==> src/rtl/bcd_to_bin_seq.sv <==
// Sequential packed-BCD to binary converter (reverse double-dabble).
// Turns fare constants from BCD thumbwheels/keypad into binary for the
// fare accumulator. One result every BIN_W+2 cycles, start/busy/done handshake.
module bcd_to_bin_seq #(
    parameter int DIGITS = 4,
    parameter int BIN_W  = 14
) (
    input  logic                  clk,
    input  logic                  rst_n,
    input  logic                  start,
    input  logic [4*DIGITS-1:0]   bcd_in,
    output logic                  busy,
    output logic                  done,
    output logic                  err,
    output logic [BIN_W-1:0]      bin_out
);

    localparam int BCD_W = 4 * DIGITS;
    localparam int R_W   = BCD_W + BIN_W;
    localparam int CNT_W = (BIN_W > 1) ? $clog2(BIN_W) : 1;
    localparam logic [CNT_W-1:0] CNT_LAST = CNT_W'(BIN_W - 1);

    localparam logic [1:0] S_IDLE  = 2'd0;
    localparam logic [1:0] S_SHIFT = 2'd1;
    localparam logic [1:0] S_DONE  = 2'd2;

    logic [1:0]       state;
    logic [CNT_W-1:0] cnt;
    logic [R_W-1:0]   r_work;   // {bcd part, bin part}
    logic [R_W-1:0]   r_next;   // r_work shifted right and nibble-corrected
    logic             bcd_bad;  // some incoming nibble is not a decimal digit

    // Flag any nibble of the incoming word above 9.
    always_comb begin
        // NOTE: every always_comb output gets a default first so no path leaves it unassigned (no latch).
        bcd_bad = 1'b0;
        for (int i = 0; i < DIGITS; i++) begin
            if (bcd_in[4*i +: 4] > 4'd9) begin
                bcd_bad = 1'b1;
            end
        end
    end

    // One reverse double-dabble step: shift right, then take 3 off every BCD nibble >= 8.
    always_comb begin
        r_next = r_work >> 1;
        for (int i = 0; i < DIGITS; i++) begin
            if (r_next[BIN_W + 4*i +: 4] >= 4'd8) begin
                r_next[BIN_W + 4*i +: 4] = r_next[BIN_W + 4*i +: 4] - 4'd3;
            end
        end
    end

    // Control FSM, iteration counter and result/error registers.
    always_ff @(posedge clk) begin
        // NOTE: sequential state uses non-blocking assignments so every register sees pre-edge values.
        if (!rst_n) begin
            state   <= S_IDLE;
            cnt     <= '0;
            err     <= 1'b0;
            bin_out <= '0;
        end else begin
            case (state)
                S_IDLE: begin
                    if (start) begin
                        err <= 1'b0;
                        cnt <= '0;
                        if (bcd_bad) begin
                            err     <= 1'b1;
                            bin_out <= '0;
                            state   <= S_DONE;
                        end else begin
                            state   <= S_SHIFT;
                        end
                    end
                end
                S_SHIFT: begin
                    cnt <= cnt + 1'b1;
                    if (cnt == CNT_LAST) begin
                        bin_out <= r_next[BIN_W-1:0];
                        state   <= S_DONE;
                    end
                end
                S_DONE: begin
                    state <= S_IDLE;
                end
                default: begin
                    state <= S_IDLE;
                end
            endcase
        end
    end

    // Working shift register: loaded on accept, stepped while shifting.
    always_ff @(posedge clk) begin
        // NOTE: datapath register carries no reset; it is always reloaded on accept before being used.
        if (state == S_IDLE && start) begin
            r_work <= {bcd_in, {BIN_W{1'b0}}};
        end else if (state == S_SHIFT) begin
            r_work <= r_next;
        end
    end

    // Handshake outputs decoded straight from the state register.
    always_comb begin
        busy = (state == S_SHIFT);
        done = (state == S_DONE);
    end

endmodule

==> config.mk <==
export PLATFORM = ihp-sg13g2
export DESIGN_NAME = bcd_to_bin_seq
export DESIGN_NICKNAME = d
export VERILOG_FILES = /design/src/rtl/bcd_to_bin_seq.sv
export SDC_FILE = /design/constraint.sdc
export NUM_CORES = 1
export LEC_CHECK = 0
export BUFFER_PORTS_ARGS = -buffer_cell sg13g2_buf_2
export CORE_UTILIZATION = 61
export DETAILED_ROUTE_END_ITERATION = 10
export PLACE_DENSITY = 0.87
export RECOVER_POWER = 100
export SLEW_MARGIN = 15
export SYNTH_ARGS = -nofsm -noshare
export SYNTH_HDL_FRONTEND = slang
export SYNTH_SLANG_ARGS = --single-unit
==> constraint.sdc <==
create_clock -name clk -period 1.9 [get_ports clk]
set_input_delay 0.095 -clock clk [delete_from_list [all_inputs] [get_ports clk]]
set_output_delay 0.095 -clock clk [all_outputs]
set_load 0.01 [all_outputs]
==> ihp-sg13g2_excerpts/config.mk <==
# Excerpt of ihp-sg13g2/config.mk
# A value set with ?= is a default, which the design's own settings replace.
export DONT_USE_CELLS += \
sg13g2_lgcp_1 \
sg13g2_sighold \
sg13g2_slgcp_1 \
sg13g2_dfrbp_2
export IO_PLACER_V ?= Metal2
export IO_PLACER_H ?= Metal3
export MIN_ROUTING_LAYER    ?= Metal2
export MAX_ROUTING_LAYER    ?= Metal5
==> ihp-sg13g2_excerpts/tech.lef <==
# Excerpt of ihp-sg13g2/lef/sg13g2_tech.lef
LAYER Metal1
  TYPE ROUTING ;
  DIRECTION HORIZONTAL ;
  PITCH 0.42 ;
  WIDTH 0.16 ;
END Metal1
LAYER Metal2
  TYPE ROUTING ;
  DIRECTION VERTICAL ;
  PITCH 0.48 ;
  WIDTH 0.20 ;
END Metal2
LAYER Metal3
  TYPE ROUTING ;
  DIRECTION HORIZONTAL ;
  PITCH 0.42 ;
  WIDTH 0.20 ;
END Metal3
LAYER Metal4
  TYPE ROUTING ;
  DIRECTION VERTICAL ;
  PITCH 0.48 ;
  WIDTH 0.20 ;
END Metal4
LAYER Metal5
  TYPE ROUTING ;
  DIRECTION HORIZONTAL ;
  PITCH 0.42 ;
  WIDTH 0.20 ;
END Metal5
# Excerpt of ihp-sg13g2/lef/sg13g2_stdcell.lef
SITE CoreSite
  CLASS CORE ;
  SIZE 0.48 BY 3.78 ;
END CoreSite
==> ihp-sg13g2_excerpts/setRC.tcl <==
# Excerpt of ihp-sg13g2/setRC.tcl
# Resistance in kohm and capacitance in pF, per um of wire. Final timing uses extracted values instead.
set_layer_rc -layer Metal2 -resistance 2.53519E-03 -capacitance 1.69121E-04
set_layer_rc -layer Metal3 -resistance 1.54329E-03 -capacitance 1.82832E-04
set_layer_rc -layer Metal4 -resistance 6.31424E-04 -capacitance 1.66454E-04
set_layer_rc -layer Metal5 -resistance 6.84051E-04 -capacitance 8.57431E-05
set_wire_rc -signal -resistance 2.07259E-03 -capacitance 1.73072E-04
set_wire_rc -clock -resistance 2.48603E-03 -capacitance 1.44812E-04
==> ihp-sg13g2_excerpts/cells.lib <==
/* Excerpt of the cell library that the flow read, with its values unchanged. It holds, for a
   selection of cell families, the type with the most total area after synthesis (run 1). It also
   covers part of the worst setup path after synthesis (run 1). Some of that path's arcs have their
   delay table, in full. Other cells, attributes and tables are omitted. */
/* ihp-sg13g2/lib/sg13g2_stdcell_typ_1p20V_25C.lib */
library (sg13g2_stdcell_typ_1p20V_25C) {
  delay_model : table_lookup;
  capacitive_load_unit (1,pf);
  leakage_power_unit : "1pW";
  time_unit : "1ns";
  voltage_unit : "1V";
  nom_temperature : 25;
  nom_voltage : 1.2;
  operating_conditions (sg13g2_stdcell_typ_1p20V_25C) {
    process : 1;
    temperature : 25;
    voltage : 1.2;
  }
  lu_table_template (TIMING_DELAY_7x7ds1) {
    variable_1 : input_net_transition;
    variable_2 : total_output_net_capacitance;
  }
  cell (sg13g2_a21oi_1) {
    area : 9.072;
    cell_leakage_power : 114.477;
    pin (Y) {
      direction : "output";
      function : "!((A1*A2)+B1)";
      max_capacitance : 0.3;
    }
    pin (A1) {
      direction : "input";
      capacitance : 0.00301392;
    }
    pin (A2) {
      direction : "input";
      capacitance : 0.00304949;
    }
    pin (B1) {
      direction : "input";
      capacitance : 0.00287829;
    }
  }
  cell (sg13g2_dfrbpq_1) {
    area : 48.9888;
    cell_leakage_power : 510.516;
    pin (Q) {
      direction : "output";
      function : "IQ";
      max_capacitance : 0.3;
      timing () {
        related_pin : "CLK";
        timing_sense : non_unate;
        timing_type : rising_edge;
        cell_rise (TIMING_DELAY_7x7ds1) {
          index_1 ("0.0186, 0.0966, 0.174, 0.3294, 0.6408, 1.263, 2.5074");
          index_2 ("0.001, 0.0234, 0.039, 0.0648, 0.108, 0.18, 0.3");
          values ( \
            "0.156312, 0.221556, 0.264872, 0.336742, 0.456284, 0.655461, 0.98727", \
            "0.193883, 0.259702, 0.303134, 0.374646, 0.494267, 0.693571, 1.02603", \
            "0.219552, 0.28525, 0.328671, 0.400172, 0.519756, 0.718981, 1.05283", \
            "0.258003, 0.323679, 0.367198, 0.438686, 0.558207, 0.75734, 1.0894", \
            "0.313349, 0.378983, 0.422406, 0.494019, 0.613563, 0.812697, 1.14462", \
            "0.389671, 0.455303, 0.498808, 0.570266, 0.689911, 0.889149, 1.22102", \
            "0.492522, 0.55849, 0.601935, 0.673454, 0.793027, 0.992345, 1.32417" \
          );
        }
      }
    }
    pin (CLK) {
      direction : "input";
      capacitance : 0.00276968;
    }
    pin (D) {
      direction : "input";
      capacitance : 0.00141962;
    }
    pin (RESET_B) {
      direction : "input";
      capacitance : 0.00508666;
    }
    ff (IQ,IQN) {
      clear : "RESET_B'";
      clocked_on : "CLK";
      next_state : "D";
    }
  }
  cell (sg13g2_inv_2) {
    area : 7.2576;
    pin (Y) {
      direction : "output";
      function : "!(A)";
      max_capacitance : 0.6;
      timing () {
        related_pin : "A";
        timing_sense : negative_unate;
        timing_type : combinational;
        cell_fall (TIMING_DELAY_7x7ds1) {
          index_1 ("0.0186, 0.0966, 0.174, 0.3294, 0.6408, 1.263, 2.5074");
          index_2 ("0.001, 0.0468, 0.078, 0.1296, 0.216, 0.36, 0.6");
          values ( \
            "0.0173028, 0.0716669, 0.106156, 0.163123, 0.258475, 0.417396, 0.68226", \
            "0.0342181, 0.117249, 0.15504, 0.213225, 0.308645, 0.46743, 0.732307", \
            "0.0429622, 0.15119, 0.195612, 0.259395, 0.357625, 0.516723, 0.781222", \
            "0.0539328, 0.201876, 0.259013, 0.336465, 0.4471, 0.613105, 0.878538", \
            "0.0687964, 0.27678, 0.354385, 0.456963, 0.594909, 0.787725, 1.07158", \
            "0.0883517, 0.380479, 0.491683, 0.632519, 0.819937, 1.06572, 1.40555", \
            "0.113438, 0.515765, 0.676644, 0.88139, 1.14059, 1.48104, 1.92428" \
          );
        }
      }
    }
    pin (A) {
      direction : "input";
      capacitance : 0.00567488;
    }
  }
  cell (sg13g2_nand2_1) {
    area : 7.2576;
    cell_leakage_power : 81.2456;
    pin (Y) {
      direction : "output";
      function : "!(A*B)";
      max_capacitance : 0.3;
    }
    pin (A) {
      direction : "input";
      capacitance : 0.00288593;
    }
    pin (B) {
      direction : "input";
      capacitance : 0.00297812;
    }
  }
  cell (sg13g2_nand3_1) {
    area : 9.072;
    pin (Y) {
      direction : "output";
      function : "!(A*B*C)";
      max_capacitance : 0.3;
      timing () {
        related_pin : "C";
        timing_sense : negative_unate;
        timing_type : combinational;
        cell_fall (TIMING_DELAY_7x7ds1) {
          index_1 ("0.0186, 0.0966, 0.174, 0.3294, 0.6408, 1.263, 2.5074");
          index_2 ("0.001, 0.0234, 0.039, 0.0648, 0.108, 0.18, 0.3");
          values ( \
            "0.0571511, 0.192513, 0.285443, 0.439264, 0.696317, 1.12471, 1.839", \
            "0.0828929, 0.223763, 0.317191, 0.471129, 0.728545, 1.15743, 1.87152", \
            "0.099889, 0.250183, 0.344842, 0.499122, 0.756678, 1.18554, 1.8998", \
            "0.123249, 0.295429, 0.395541, 0.55316, 0.811579, 1.24064, 1.95658", \
            "0.153729, 0.37037, 0.482429, 0.65214, 0.919915, 1.35218, 2.06685", \
            "0.191117, 0.4857, 0.621321, 0.817591, 1.11162, 1.56554, 2.29138", \
            "0.248953, 0.650458, 0.832689, 1.07665, 1.42319, 1.93123, 2.70611" \
          );
        }
      }
    }
    pin (A) {
      direction : "input";
      capacitance : 0.00287977;
    }
    pin (B) {
      direction : "input";
      capacitance : 0.00300949;
    }
    pin (C) {
      direction : "input";
      capacitance : 0.00297917;
    }
  }
}
# Yosys cells after proc, flatten, opt, wreduce, memory -nomap -nowiden
# Cells that the tools add are included.
# totals
ff_bits	51
latch_bits	0
ramBits	0
rom_bits	0
inputBits	19
out_inout_bits	17
elab_cells	54
mem_count	0
# classes
addsub	5
n_mul	0
div_mod_pow	0
order_cmp	8
n_eq_ne	6
shift	0
muxes	21
n_bitwise	0
reduce_logical	8
# op_table
op	count
$mux W30	2
$mux W14	3
$pmux W14 S2	1
$mux W4	5
$gt A4 B4 Y1 const B	4
$ge A4 B4 Y1 const B	3
$sub A4 B2 Y4 const B	3
$pmux W4 S2	1
$mux W2	3
$reduce_and A2 Y1	3
$mux W1	5
$add A4 B1 Y4 const B	1
$eq A4 B4 Y1 const B	1
$ge A3 B4 Y1 const B	1
$ne A2 B2 Y1 const B	2
$pmux W2 S2	1
$reduce_and A4 Y1	1
$reduce_bool A2 Y1	2
$sub A3 B2 Y4 const B	1
$eq A2 B1 Y1 const B	1
$eq A2 B2 Y1 const B	1
$logic_not A2 Y1	1
$ne A2 B1 Y1 const B	1
$logic_and A1 B1 Y1	1

# Longest topological paths before layout
# Gate-level depths: netlist (run 1).
# depth
depth_word	8
mapped_depth	8
ltp_nobuf	6

# Worst setup path after synthesis (run 1)
# No wires, ideal clock.
# synth_timing
path_kind	register to register
from	reg state[1]
to	reg bin_out[10]
setup_time_ns	0.126
arrival_time_ns	0.905
t_required_ns	1.774
slack_ns	0.869
stages_incl_launch_ff	9
n_path_buf	2
period_less_slack_ns	1.031
path_cell_list	dfrbpq_1 -> inv_2 -> nand2_2 -> inv_4 -> a221oi_1 -> buf_4 -> buf_8 -> nand3_1 -> a21oi_1
# synth_via
elab_chain_len	3
word_cells_on_any_way	8
classes_between	eq/ne: 4; mux: 1; reduce/logical: 3
# synth_rtl
item	line_no	rtl
start: declaration	27	logic [1:0] state;
start signal: assignment	58	state <= S_IDLE;
start signal: assignment	71	state <= S_DONE;
start signal: assignment	73	state <= S_SHIFT;
$eq A2 B1 Y1 / $logic_not A2 Y1 (equally long branches)	63	case (state)
$ne A2 B1 Y1 (no source line) (tied with other cells)	-	
$reduce_and A4 Y1 (no source line)	-	
end signal: assignment	80	bin_out <= r_next[BIN_W-1:0];
end: declaration	15	output logic [BIN_W-1:0] bin_out
# Several ways; a longest one is shown, not always the timed one.
# A chain may end at the register's enable or synchronous reset.

# Worst setup path after layout (run 1)
# layout_timing
from	reg state[1]
to	reg r_work[9]
# layout_via
elab_chain_len	2
word_cells_on_any_way	3
classes_between	eq/ne: 1; reduce/logical: 2
# layout_rtl
item	line_no	rtl
$logic_not A2 Y1	97	if (state == S_IDLE && start) begin
$logic_and A1 B1 Y1	97	
end signal: assignment	98	r_work <= {bcd_in, {BIN_W{1'b0}}};
end signal: assignment	100	r_work <= r_next;
end: declaration	29	logic [R_W-1:0] r_work;
# Several ways; a longest one is shown, not always the timed one.

# Use of the excerpt's cells after synthesis (run 1)
# synth_cells_by_type
cell	count	area_um2
dfrbpq_1	50	2449.4
a21oi_1	38	344.7
nand2_1	41	297.6
nand3_1	15	136.1
inv_2	1	7.3
other types (26)	117	1224.5
all cells	262	4459.6

# Worst setup path after synthesis (run 1), arc by arc
# No wires, ideal clock.
# synth_launch
path_kind	register to register
launch_clk_at_ns	0.0000
# synth_arcs
cell	arc	edge_in_out	input_transition_ns	fanout	output_load_pF	cell_delay_ns
dfrbpq_1	CLK->Q	rise->rise	0.0000	8	0.0287	0.2272
inv_2	A->Y	rise->fall	0.1243	5	0.0174	0.0703
nand2_2	A->Y	fall->rise	0.0502	2	0.0137	0.0491
inv_4	A->Y	rise->fall	0.0482	3	0.0084	0.0276
a221oi_1	B2->Y	fall->rise	0.0178	2	0.0065	0.1562
buf_4	A->X	rise->rise	0.1502	10	0.0290	0.1567
buf_8	A->X	rise->rise	0.0508	10	0.0305	0.0831
nand3_1	C->Y	rise->fall	0.0300	1	0.0030	0.0733
a21oi_1	A1->Y	fall->rise	0.0549	1	0.0014	0.0614
# synth_path_end
arrival_time_ns	0.9048
t_required_ns	1.7738
slack_ns	0.8690

==> out/results.txt, run 1 <==
result of the run - finished clean
synthesis-stage register bit count - 50
maximum number of pins on one net before global-route repair - 9
clock input transition at the sequential cells of the worst setup and hold paths - 0.05 ns
synthesized-area fraction occupied by and/or/nand/nor cells - 0.1998
first drt pass iteration count - 4
final count of negative-setup-slack endpoints - 0
aggregate routed wire length - 7190 um
floorplan die width - 120.5 um
sequential cell area fraction in the yosys report - 0.5493
sum of Metal3 wire segment lengths after detailed routing - 3091 um
Placed Cells incl. Taps - 353
Pwr Density - 415.1 nW/um^2
Hold Path Class - primary input to register
placeable core region - 7065 sq um
Hold Violations, Final - 0
post-DP HPWL - 5631 um
cell area after synthesis - 4460 sq um
# IOs - 36
largest vdd supply drop - 7.313 mV
Worst Setup End Kind - register
number of port buffers - 35
number of tapcells - 0
Starting Density - 0.6312
global routing usage summed across all routing layers - 0.07195
standard-cell rows - 22
largest fanout of any net on the critical path - 8
sum of negative setup slack - 0 ns
largest family of logic cells by synthesized area - simple AND/OR/NAND/NOR gates
maximum level of the CTS H-tree - 3
length of routed Metal4 wiring - 165 um
post-synth top area cell - dfrbpq_1
post-CTS resize count - 0
instance count of the mapped netlist - 262
TritonCTS clock tree - done
CP dominant cell by count - buf_1
drt via density - 5.432
final antenna diode count - 0
Combinational Power Share - 0.106
post-route clock period utilization - 0.8385
ratio of cells with drive above 1 in the final layout - 0.09239
count of non-filler cells in the finished layout - 368
xor/xnor share of the synthesized area - 0.02604
Bufs and invs on worst path - 5
number of slew-limit violations in the final report - 0
Synth warnings - 1
RSZ-0062 raised after global routing - no
TritonCTS buffer count - 9
clock latency on the worst-skew pair - 0.22 ns
DRC violations left - 0
Slew @ Worst Pin - 0.3179 ns
worst slew slack as a fraction of its limit - 0.8732
pins over their fanout limit - 0
final-stage net count - 383
kind of cell adding the most delay to the critical path - buffers and inverters
Detail Route Antenna Nets - 0
count of different cell masters after synthesis - 31
peak clock frequency supported by timing - 0.6277 GHz
top metal layer carrying routed signals - Metal4
number of buffers between clock root and the deepest sink - 2
Initial DRC Count - 86
final core area utilization - 0.7427
mean post-synth cell area - 17.02 sq um
CTS root buf - buf_4
sequential group share of total power - 0.708
sequence of cells on the critical path - inv_1, nand2_1, buf_1, buf_1, buf_1, buf_1, nand2_1, a21oi_1
critical path launch point type - register
Synth-to-Final Area Change - 17.66%
Switching Share - 0.1760
number of violations of the max-capacitance limit - 0
WL per Instance - 19.54 um
global-route wire length before repair - 11,760 um
vias in the first global route - 2,037
Crit Path Class - register to register
area fraction in compound gates after synthesis - 0.1513
chip height - 120.5 um
number of fill cells - 345
critical path's largest stage delay - 0.28 ns
cell types with the largest area share after synthesis - dfrbpq_1 55%, a21oi_1 7.7%, nand2_1 6.7%, o21ai_1 4.3%, nand2b_1 3.3%
die area - 14,520 sq um
fin crit period - 1.593 ns
cell type of the slowest stage on the worst timing path - dfrbpq_1
Metal2 Wirelength - 3933 um
Setup WS pre-CTS - 0.4167 ns
CP Data Required Time - 1.99 ns
clock network power share - 0.187
final estimated routing congestion in global placement - 0.4844
WP data arrival - 1.69 ns
share of synthesized area spent on multiplexers - 0.02034
Switch Pwr - 0.3834 mW
number of hold buffers added after cts - 0
worst clock skew - 0.007252 ns
Synth top area share - 0.5493
Num Clock Sinks - 50
P_leak - 133.5 nW
initial antenna violation count - 0
internal power of the cells - 1.795 mW
total vias in the final route - 1,999
tightest hold margin - 0.05835 ns
Worst Setup Slack, final - 0.3068 ns
buffers inserted during post-CTS setup optimization - 0
Remaining Overflow, GRT - 0
most frequent cells in the layout - 50 x dfrbpq_1, 50 x tiehi, 42 x nand2_1, 38 x a21oi_1, 37 x buf_1
==> metrics by stage <==
step / power [mW] / cell area (sq um)
4_1_cts: 2.191 / 5285
6_report: 2.178 / 5247
5_1_grt: 2.263 / 5247
3_3_place_gp: 1.779 / 5122
3_5_place_dp: 1.787 / 5122
2_1_floorplan: 1.732 / 4815
==> synth_stat cells <==
cell type  count
a21o_1         1
a21oi_1       38
a221oi_1       5
a22oi_1        5
and2_1         4
and3_1         1
and4_1         1
buf_1          7
buf_2          3
buf_4          1
buf_8          3
dfrbpq_1      50
inv_1          7
inv_2          1
inv_4          2
mux2_1         5
nand2_1       41
nand2_2        1
nand2b_1      16
nand2b_2       4
nand3_1       15
nand4_1        3
nor2_1        10
nor2_2         1
nor2b_1        4
nor3_1         1
o21ai_1       21
or2_1          2
tiehi          1
xnor2_1        6
xor2_1         2
==> power by group through the flow <==
stage | combinational [mW] | sequential [mW] | clock [mW]
floorplan | 0.183 | 1.55 | 0
global placement | 0.220 | 1.56 | 0
detailed placement | 0.226 | 1.56 | 0
CTS | 0.228 | 1.54 | 0.421
global route | 0.259 | 1.55 | 0.457
finish | 0.230 | 1.54 | 0.406
==> flip-flops by register name, summed over array words and instances (netlist names) <==
| register | flops |
|---|---|
| bin_out | 14 |
| cnt | 4 |
| err | 1 |
| r_work | 29 |
| state | 2 |
==> kinds of logic after synthesis <==
kind of cell	after synthesis
simple gates	104
other cells	1
xor+xnor	8
compound gates	70
flops	50
mux	5
buf+inv	24
==> metal layers <==
metal / vias up / global-route usage
Metal5: - / 0
Metal4: 0 / 0.0006598
Metal3: 26 / 0.1104
Metal2: 883 / 0.1857
Metal1: 1090 / -
==> worst paths after layout <==
| kind | to | depth (start not counted) | slack [ns] | startpoint |
|---|---|---|---|---|
| setup / recovery | r_work[9] | 8 | 0.31 | state[1] |
| hold / removal | state[1] | 2 | 0.06 | rst_n |
| setup reg to reg | r_work[9] | 8 | 0.31 | state[1] |
| hold reg to reg | r_work[28] | 2 | 0.30 | r_work[28] |
==> final cells by class <==
cell class	count	area [sq um]	area share
clock buffers	9	130.6	0.02490
clock inverters	6	32.66	0.006224
inverters	10	65.32	0.01245
multi-input cells	187	1765	0.3364
flip-flops and latches	50	2449	0.4668
tie cells	50	362.9	0.06916
repair buffers	56	440.9	0.08402
==> worst register-to-register path, delay by kind of cell, from the launching register on <==
family	cells	stage delay, ns
buffers and inverters	5	0.90
DFF	1	0.28
and+or+nand+nor	2	0.21
AOI/OAI and AO/OA	1	0.09
Note: power is estimated with default switching activity, not from simulation.
==> run 2: changes to the inputs <==
--- a/config.mk
+++ b/config.mk
@@ -6,9 +6,9 @@
 export NUM_CORES = 1
 export LEC_CHECK = 0
 export BUFFER_PORTS_ARGS = -buffer_cell sg13g2_buf_2
-export CORE_UTILIZATION = 61
+export CORE_UTILIZATION = 51
 export DETAILED_ROUTE_END_ITERATION = 10
-export PLACE_DENSITY = 0.87
+export PLACE_DENSITY = 0.78
 export RECOVER_POWER = 100
 export SLEW_MARGIN = 15
 export SYNTH_ARGS = -nofsm -noshare
==> constraint.sdc (replaced) <==
create_clock -name clk -period 1.4 [get_ports clk]
set_input_delay 0.07 -clock clk [delete_from_list [all_inputs] [get_ports clk]]
set_output_delay 0.07 -clock clk [all_outputs]
set_load 0.01 [all_outputs]
==> out/results.txt, run 2 (synthesis results as in run 1) <==
floorplan die width - 128.5 um (was 120.5 um)
# IOs - 36 (unchanged)
number of slew-limit violations in the final report - 0 (unchanged)
endpoint of the worst hold-timing path - r_work[29] (was state[1])
routing layer with the top usage in global route - Metal2 (unchanged)
Crit Reg-Reg Startpoint - state[1] (unchanged)
buffers inserted during post-CTS setup optimization - 0 (unchanged)
setup slack, reg-to-reg - 0.18 ns (was 0.31 ns)
clock input transition at the sequential cells of the worst setup and hold paths - 0.05 ns (about the same)
worst min-delay path startpoint - bcd_in[15] (was rst_n)
worst slew slack as a fraction of its limit - 0.8525 (was 0.8732)
chip height - 128.5 um (was 120.5 um)
placeable core region - 8448 sq um (was 7065 sq um)
most frequent cells in the layout - 50 x dfrbpq_1, 50 x tiehi, 42 x buf_1, 41 x nand2_1, 38 x a21oi_1 (was 50 x dfrbpq_1, 50 x tiehi, 42 x nand2_1, 38 x a21oi_1, 37 x buf_1)
global routing usage summed across all routing layers - 0.06846 (was 0.07195)
fin crit period - 1.243 ns
Slew @ Worst Pin - 0.3698 ns (was 0.3179 ns)
number of instances on the worst hold path - 3 (was 2)
TritonCTS buffer count - 9 (unchanged)
Starting Density - 0.5279 (was 0.6312)
aggregate routed wire length - 7485 um (was 7190 um)
Num Clock Sinks - 50 (unchanged)
maximum level of the CTS H-tree - 3 (unchanged)
worst clock skew - 0.004360 ns (was 0.007252 ns)
WP data arrival - 1.17 ns (was 1.69 ns)
total vias in the final route - 1,972 (was 1,999)
flip-flop count of the largest register after layout - 29 (unchanged)
global-route wire length before repair - 12,490 um (was 11,760 um)
end of the worst register-to-register path - r_work[8] (was r_work[9])
standard-cell rows - 24 (was 22)
grt Metal3 use - 0.09715 (was 0.1104)
Worst Setup End Kind - output pin (was register)
post-DP HPWL - 6075 um (was 5631 um)
die area - 16,520 sq um (was 14,520 sq um)
vias in the first global route - 2,049 (was 2,037)
number of hold buffers added after cts - 0 (unchanged)
drt via density - 5.301 (was 5.432)
CTS root buf - buf_4 (unchanged)
Detail Route Antenna Nets - 0 (unchanged)
Metal4 capacity usage during global routing - 0 (was 0.0006598)
Crit Path Class - register to output pin (was register to register)
final count of negative-setup-slack endpoints - 0 (unchanged)
Remaining Overflow, GRT - 0 (unchanged)
critical path launch point type - register (unchanged)
CP Data Required Time - 1.33 ns (was 1.99 ns)
number of port buffers - 35 (unchanged)
number of fill cells - 474 (was 345)
ratio of cells with drive above 1 in the final layout - 0.09140 (was 0.09239)
Pwr Density - 562.9 nW/um^2 (was 415.1 nW/um^2)
Initial DRC Count - 138 (was 86)
number of tapcells - 0 (unchanged)
clock latency on the worst-skew pair - 0.23 ns (was 0.22 ns)
final antenna diode count - 0 (unchanged)
peak clock frequency supported by timing - 0.8045 GHz
final estimated routing congestion in global placement - 0.4847 (was 0.4844)
post-CTS resize count - 0 (unchanged)
post-route clock period utilization - 0.8879
Hold Violations, Final - 0 (unchanged)
WL per Instance - 20.12 um (was 19.54 um)
largest vdd supply drop - 6.419 mV (was 7.313 mV)
tightest hold margin - 0.03170 ns (was 0.05835 ns)
Synth-to-Final Area Change - 18.35% (was 17.66%)
number of buffers between clock root and the deepest sink - 2 (unchanged)
TritonCTS clock tree - done (unchanged)
DRC violations left - 0 (unchanged)
RSZ-0062 raised after global routing - no (unchanged)
result of the run - finished clean (unchanged)
pins over their fanout limit - 0 (unchanged)
number of violations of the max-capacitance limit - 0 (unchanged)
largest fanout of any net on the critical path - 8 (unchanged)
cell count of the worst reg-to-reg path - 5 (was 8)
top flop regs - r_work x29, bin_out x14, cnt x4 (unchanged)
register with the highest flop count - r_work (unchanged)
Hold Path Class - primary input to register (unchanged)
maximum number of pins on one net before global-route repair - 9 (unchanged)
sum of negative setup slack - 0 ns (unchanged)
P_leak - 212.2 nW (was 133.5 nW)
first drt pass iteration count - 4 (unchanged)
Metal2 Resource Use GR - 0.1876 (was 0.1857)
initial antenna violation count - 0 (unchanged)
final-stage net count - 387 (was 383)
[run 2: cell types whose count changed in the layout (fill, tap and decap cells not counted)]
cell | before | now
nand2_2 | 0 | 1
buf_1 | 37 | 42
nand2_1 | 42 | 41
buf_2 | 19 | 18
[run 2: power by group]
group / internal, mW / switching, mW / total, mW
registers: 2.04 / 0.0536 / 2.09
clock network: 0.250 / 0.309 / 0.559
logic: 0.152 / 0.170 / 0.322
total: 2.44 / 0.533 / 2.97
[run 2: critical path: stages, from the launching register on]
cell      delay (ns)
dfrbpq_1        0.18
inv_1           0.09
nand2_2         0.16
inv_4           0.05
buf_1           0.17
buf_1           0.17
buf_1           0.12
[run 2: worst max path at each step]
stage | to | start
after global placement | bin_out[5] | state[0]
after detailed placement | bin_out[4] | state[0]
after CTS | bin_out[4] | state[0]
after global routing | bin_out[13] | state[0]
after floorplan | bin_out[10] | state[1]
final | busy | state[1]
[run 2: per-layer routing]
layer	part of all wire	wire length, um	vias up
Metal5	0	0	-
Metal4	0.030	223	0
Metal3	0.40	2980	37
Metal2	0.57	4282	838
Metal1	-	-	1097
[run 2: area by class of cell]
type | count | area, sq um | share of cell area
Clock buffer | 9 | 130.6 | 0.02475
Clock inverter | 6 | 32.66 | 0.006188
Inverter | 10 | 65.32 | 0.01238
Multi-Input combinational cell | 187 | 1769 | 0.3352
Sequential cell | 50 | 2449 | 0.4641
Tie cell | 50 | 362.9 | 0.06875
Timing Repair Buffer | 60 | 468.1 | 0.08869
[run 2: metrics by stage]
stage / utilization / area, sq um / setup WS [ns] / std cells / power (mW)
finish: 0.6248 / 5278 / 0.1570 / 372 / 2.971
global route: 0.6248 / 5278 / 0.02540 / 372 / 3.078
CTS: 0.6291 / 5314 / 0.1726 / 372 / 2.989
detailed placement: 0.6098 / 5151 / 0.1907 / 357 / 2.437
global placement: 0.6098 / 5151 / 0.2450 / 357 / 2.425
floorplan: - / 4815 / 0.3690 / 311 / 2.350
==> run 3: changes to the inputs <==
--- a/config.mk
+++ b/config.mk
@@ -6,9 +6,9 @@
 export NUM_CORES = 1
 export LEC_CHECK = 0
 export BUFFER_PORTS_ARGS = -buffer_cell sg13g2_buf_2
-export CORE_UTILIZATION = 51
+export CORE_UTILIZATION = 61
 export DETAILED_ROUTE_END_ITERATION = 10
-export PLACE_DENSITY = 0.78
+export PLACE_DENSITY = 0.87
 export RECOVER_POWER = 100
 export SLEW_MARGIN = 15
 export SYNTH_ARGS = -nofsm -noshare
==> constraint.sdc (replaced) <==
create_clock -name clk -period 1.5 [get_ports clk]
set_input_delay 0.075 -clock clk [delete_from_list [all_inputs] [get_ports clk]]
set_output_delay 0.075 -clock clk [all_outputs]
set_load 0.01 [all_outputs]
==> out/results.txt, run 3 (synthesis results as in run 1) <==
WP data arrival - 1.46 ns (was 1.17 ns)
WL per Instance - 21.29 um (was 20.12 um)
aggregate routed wire length - 7834 um (was 7485 um)
number of hold buffers added after cts - 0 (unchanged)
peak clock frequency supported by timing - 0.7377 GHz
Reg area - 2449 sq um (unchanged)
total vias in the final route - 2,033 (was 1,972)
final-stage net count - 383 (was 387)
CP Data Required Time - 1.60 ns (was 1.33 ns)
Bufs and invs on worst path - 5 (unchanged)
Initial DRC Count - 99 (was 138)
register with the highest flop count - r_work (unchanged)
largest fanout of any net on the critical path - 8 (unchanged)
critical path launch point type - register (unchanged)
CP dominant cell by count - buf_1 (unchanged)
largest vdd supply drop - 5.392 mV (was 6.419 mV)
post-route clock period utilization - 0.9037
result of the run - finished clean (unchanged)
sequence of cells on the critical path - inv_2, nand2_2, inv_4, buf_1, buf_1, buf_1, nand3_1, a21oi_1 (was inv_1, nand2_2, inv_4, buf_1, buf_1, buf_1)
DRC violations left - 0 (unchanged)
source of the critical timing path - state[1] (unchanged)
global routing usage summed across all routing layers - 0.07940 (was 0.06846)
die area - 14,520 sq um (was 16,520 sq um)
initial antenna violation count - 0 (unchanged)
post-CTS resize count - 0 (unchanged)
worst clock skew - 0.006281 ns (was 0.004360 ns)
Starting Density - 0.6312 (was 0.5279)
maximum level of the CTS H-tree - 3 (unchanged)
Slew @ Worst Pin - 0.3083 ns (was 0.3698 ns)
post-DP HPWL - 6217 um (was 6075 um)
fin crit period - 1.356 ns
Remaining Overflow, GRT - 0 (unchanged)
standard-cell rows - 22 (was 24)
TritonCTS buffer count - 9 (unchanged)
Crit Reg-Reg Startpoint - state[1] (unchanged)
CTS root buf - buf_4 (unchanged)
vias in the first global route - 2,113 (was 2,049)
Hold Path Class - primary input to register (unchanged)
number of slew-limit violations in the final report - 0 (unchanged)
cell type of the slowest stage on the worst timing path - dfrbpq_1 (unchanged)
number of buffers between clock root and the deepest sink - 2 (unchanged)
total number of cells along the worst setup path - 8 (was 6)
Num Clock Sinks - 50 (unchanged)
timing endpoint of the critical path - bin_out[11] (was busy)
number of port buffers - 35 (unchanged)
most frequent cells in the layout - 50 x dfrbpq_1, 50 x tiehi, 41 x nand2_1, 38 x a21oi_1, 37 x buf_1 (was 50 x dfrbpq_1, 50 x tiehi, 42 x buf_1, 41 x nand2_1, 38 x a21oi_1)
final count of negative-setup-slack endpoints - 0 (unchanged)
chip height - 120.5 um (was 128.5 um)
placeable core region - 7065 sq um (was 8448 sq um)
Detail Route Antenna Nets - 0 (unchanged)
P_leak - 133.2 nW (was 212.2 nW)
# IOs - 36 (unchanged)
ratio of cells with drive above 1 in the final layout - 0.09783 (was 0.09140)
global-route wire length before repair - 12,850 um (was 12,490 um)
RSZ-0062 raised after global routing - no (unchanged)
drt via density - 5.524 (was 5.301)
number of violations of the max-capacitance limit - 0 (unchanged)
setup slack, reg-to-reg - 0.14 ns (was 0.18 ns)
cell count of the worst reg-to-reg path - 8 (was 5)
floorplan die width - 120.5 um (was 128.5 um)
final core area utilization - 0.7435 (was 0.6248)
top flop regs - r_work x29, bin_out x14, cnt x4 (unchanged)
buffers inserted during post-CTS setup optimization - 0 (unchanged)
Synth-to-Final Area Change - 17.78% (was 18.35%)
TritonCTS clock tree - done (unchanged)
combined area of the multi-input logic cells - 1769 sq um (unchanged)
clock latency on the worst-skew pair - 0.24 ns (was 0.23 ns)
final estimated routing congestion in global placement - 0.4853 (was 0.4847)
pins over their fanout limit - 0 (unchanged)
worst slew slack as a fraction of its limit - 0.8770 (was 0.8525)
final antenna diode count - 0 (unchanged)
flip-flop count of the largest register after layout - 29 (unchanged)
kind of cell adding the most delay to the critical path - buffers and inverters (unchanged)
Worst Setup End Kind - register (was output pin)
Pwr Density - 529.0 nW/um^2 (was 562.9 nW/um^2)
number of tapcells - 0 (unchanged)
maximum number of pins on one net before global-route repair - 9 (unchanged)
first drt pass iteration count - 4 (unchanged)
Crit Path Class - register to register (was register to output pin)
end of the worst register-to-register path - bin_out[11] (was r_work[8])
critical path's largest stage delay - 0.25 ns (was 0.18 ns)
Hold Violations, Final - 0 (unchanged)
number of fill cells - 338 (was 474)
clock input transition at the sequential cells of the worst setup and hold paths - 0.05 ns (about the same)
sum of negative setup slack - 0 ns (unchanged)
==> run 3: area by class of cell <==
class	count	share of cell area
Sequential cell	50	0.4663
Multi-Input combinational cell	187	0.3368
Timing Repair Buffer	56	0.08394
Tie cell	50	0.06908
Clock buffer	9	0.02487
Inverter	10	0.01278
Clock inverter	6	0.006218
==> run 3: worst min-delay path by stage <==
stage | slack (ns) | cells after the start | end | start
final | 0.03 | 3 | r_work[29] | bcd_in[15]
after global routing | 0.03 | 3 | r_work[21] | bcd_in[7]
after CTS | 0.02 | 3 | r_work[21] | bcd_in[7]
after detailed placement | 0.27 | 3 | r_work[29] | bcd_in[15]
after global placement | 0.27 | 3 | r_work[21] | bcd_in[7]
after floorplan | 0.16 | 1 | state[1] | rst_n
==> run 3: report_power, final <==
group          switching [mW]  internal [mW]  total [mW]
clock                   0.291          0.233       0.524
combinational           0.160          0.140       0.300
sequential             0.0539           1.90        1.95
==> run 3: metrics by stage <==
stage                     cell area [sq um]  total power [mW]  cells  hold WS (ns)  setup WS (ns)
final                                  5253             2.779    368       0.02523         0.1444
after global routing                   5253             2.875    368       0.03012       0.007168
after CTS                              5285             2.786    368       0.02187         0.1405
after detailed placement               5122             2.274    353        0.2717         0.1588
after global placement                 5122             2.258    353        0.2671         0.1968
after floorplan                        4815             2.194    311        0.1615         0.4690
==> run 3: per-layer routing <==
| metal | global-route usage | vias to the layer above | wire length, um | part of all wire |
|---|---|---|---|---|
| Metal1 | - | 1090 | - | - |
| Metal2 | 0.2204 | 903 | 4510 | 0.58 |
| Metal3 | 0.1106 | 40 | 3192 | 0.41 |
| Metal4 | 0 | 0 | 131 | 0.017 |
| Metal5 | 0 | - | 0 | 0 |
==> run 3: worst reg2reg max path, delay by kind of cell (launching register included) <==
family / cells / stage delay, ns
buffers and inverters: 5 / 0.60
and+or+nand+nor: 2 / 0.26
DFF: 1 / 0.25
AOI/OAI and AO/OA: 1 / 0.10
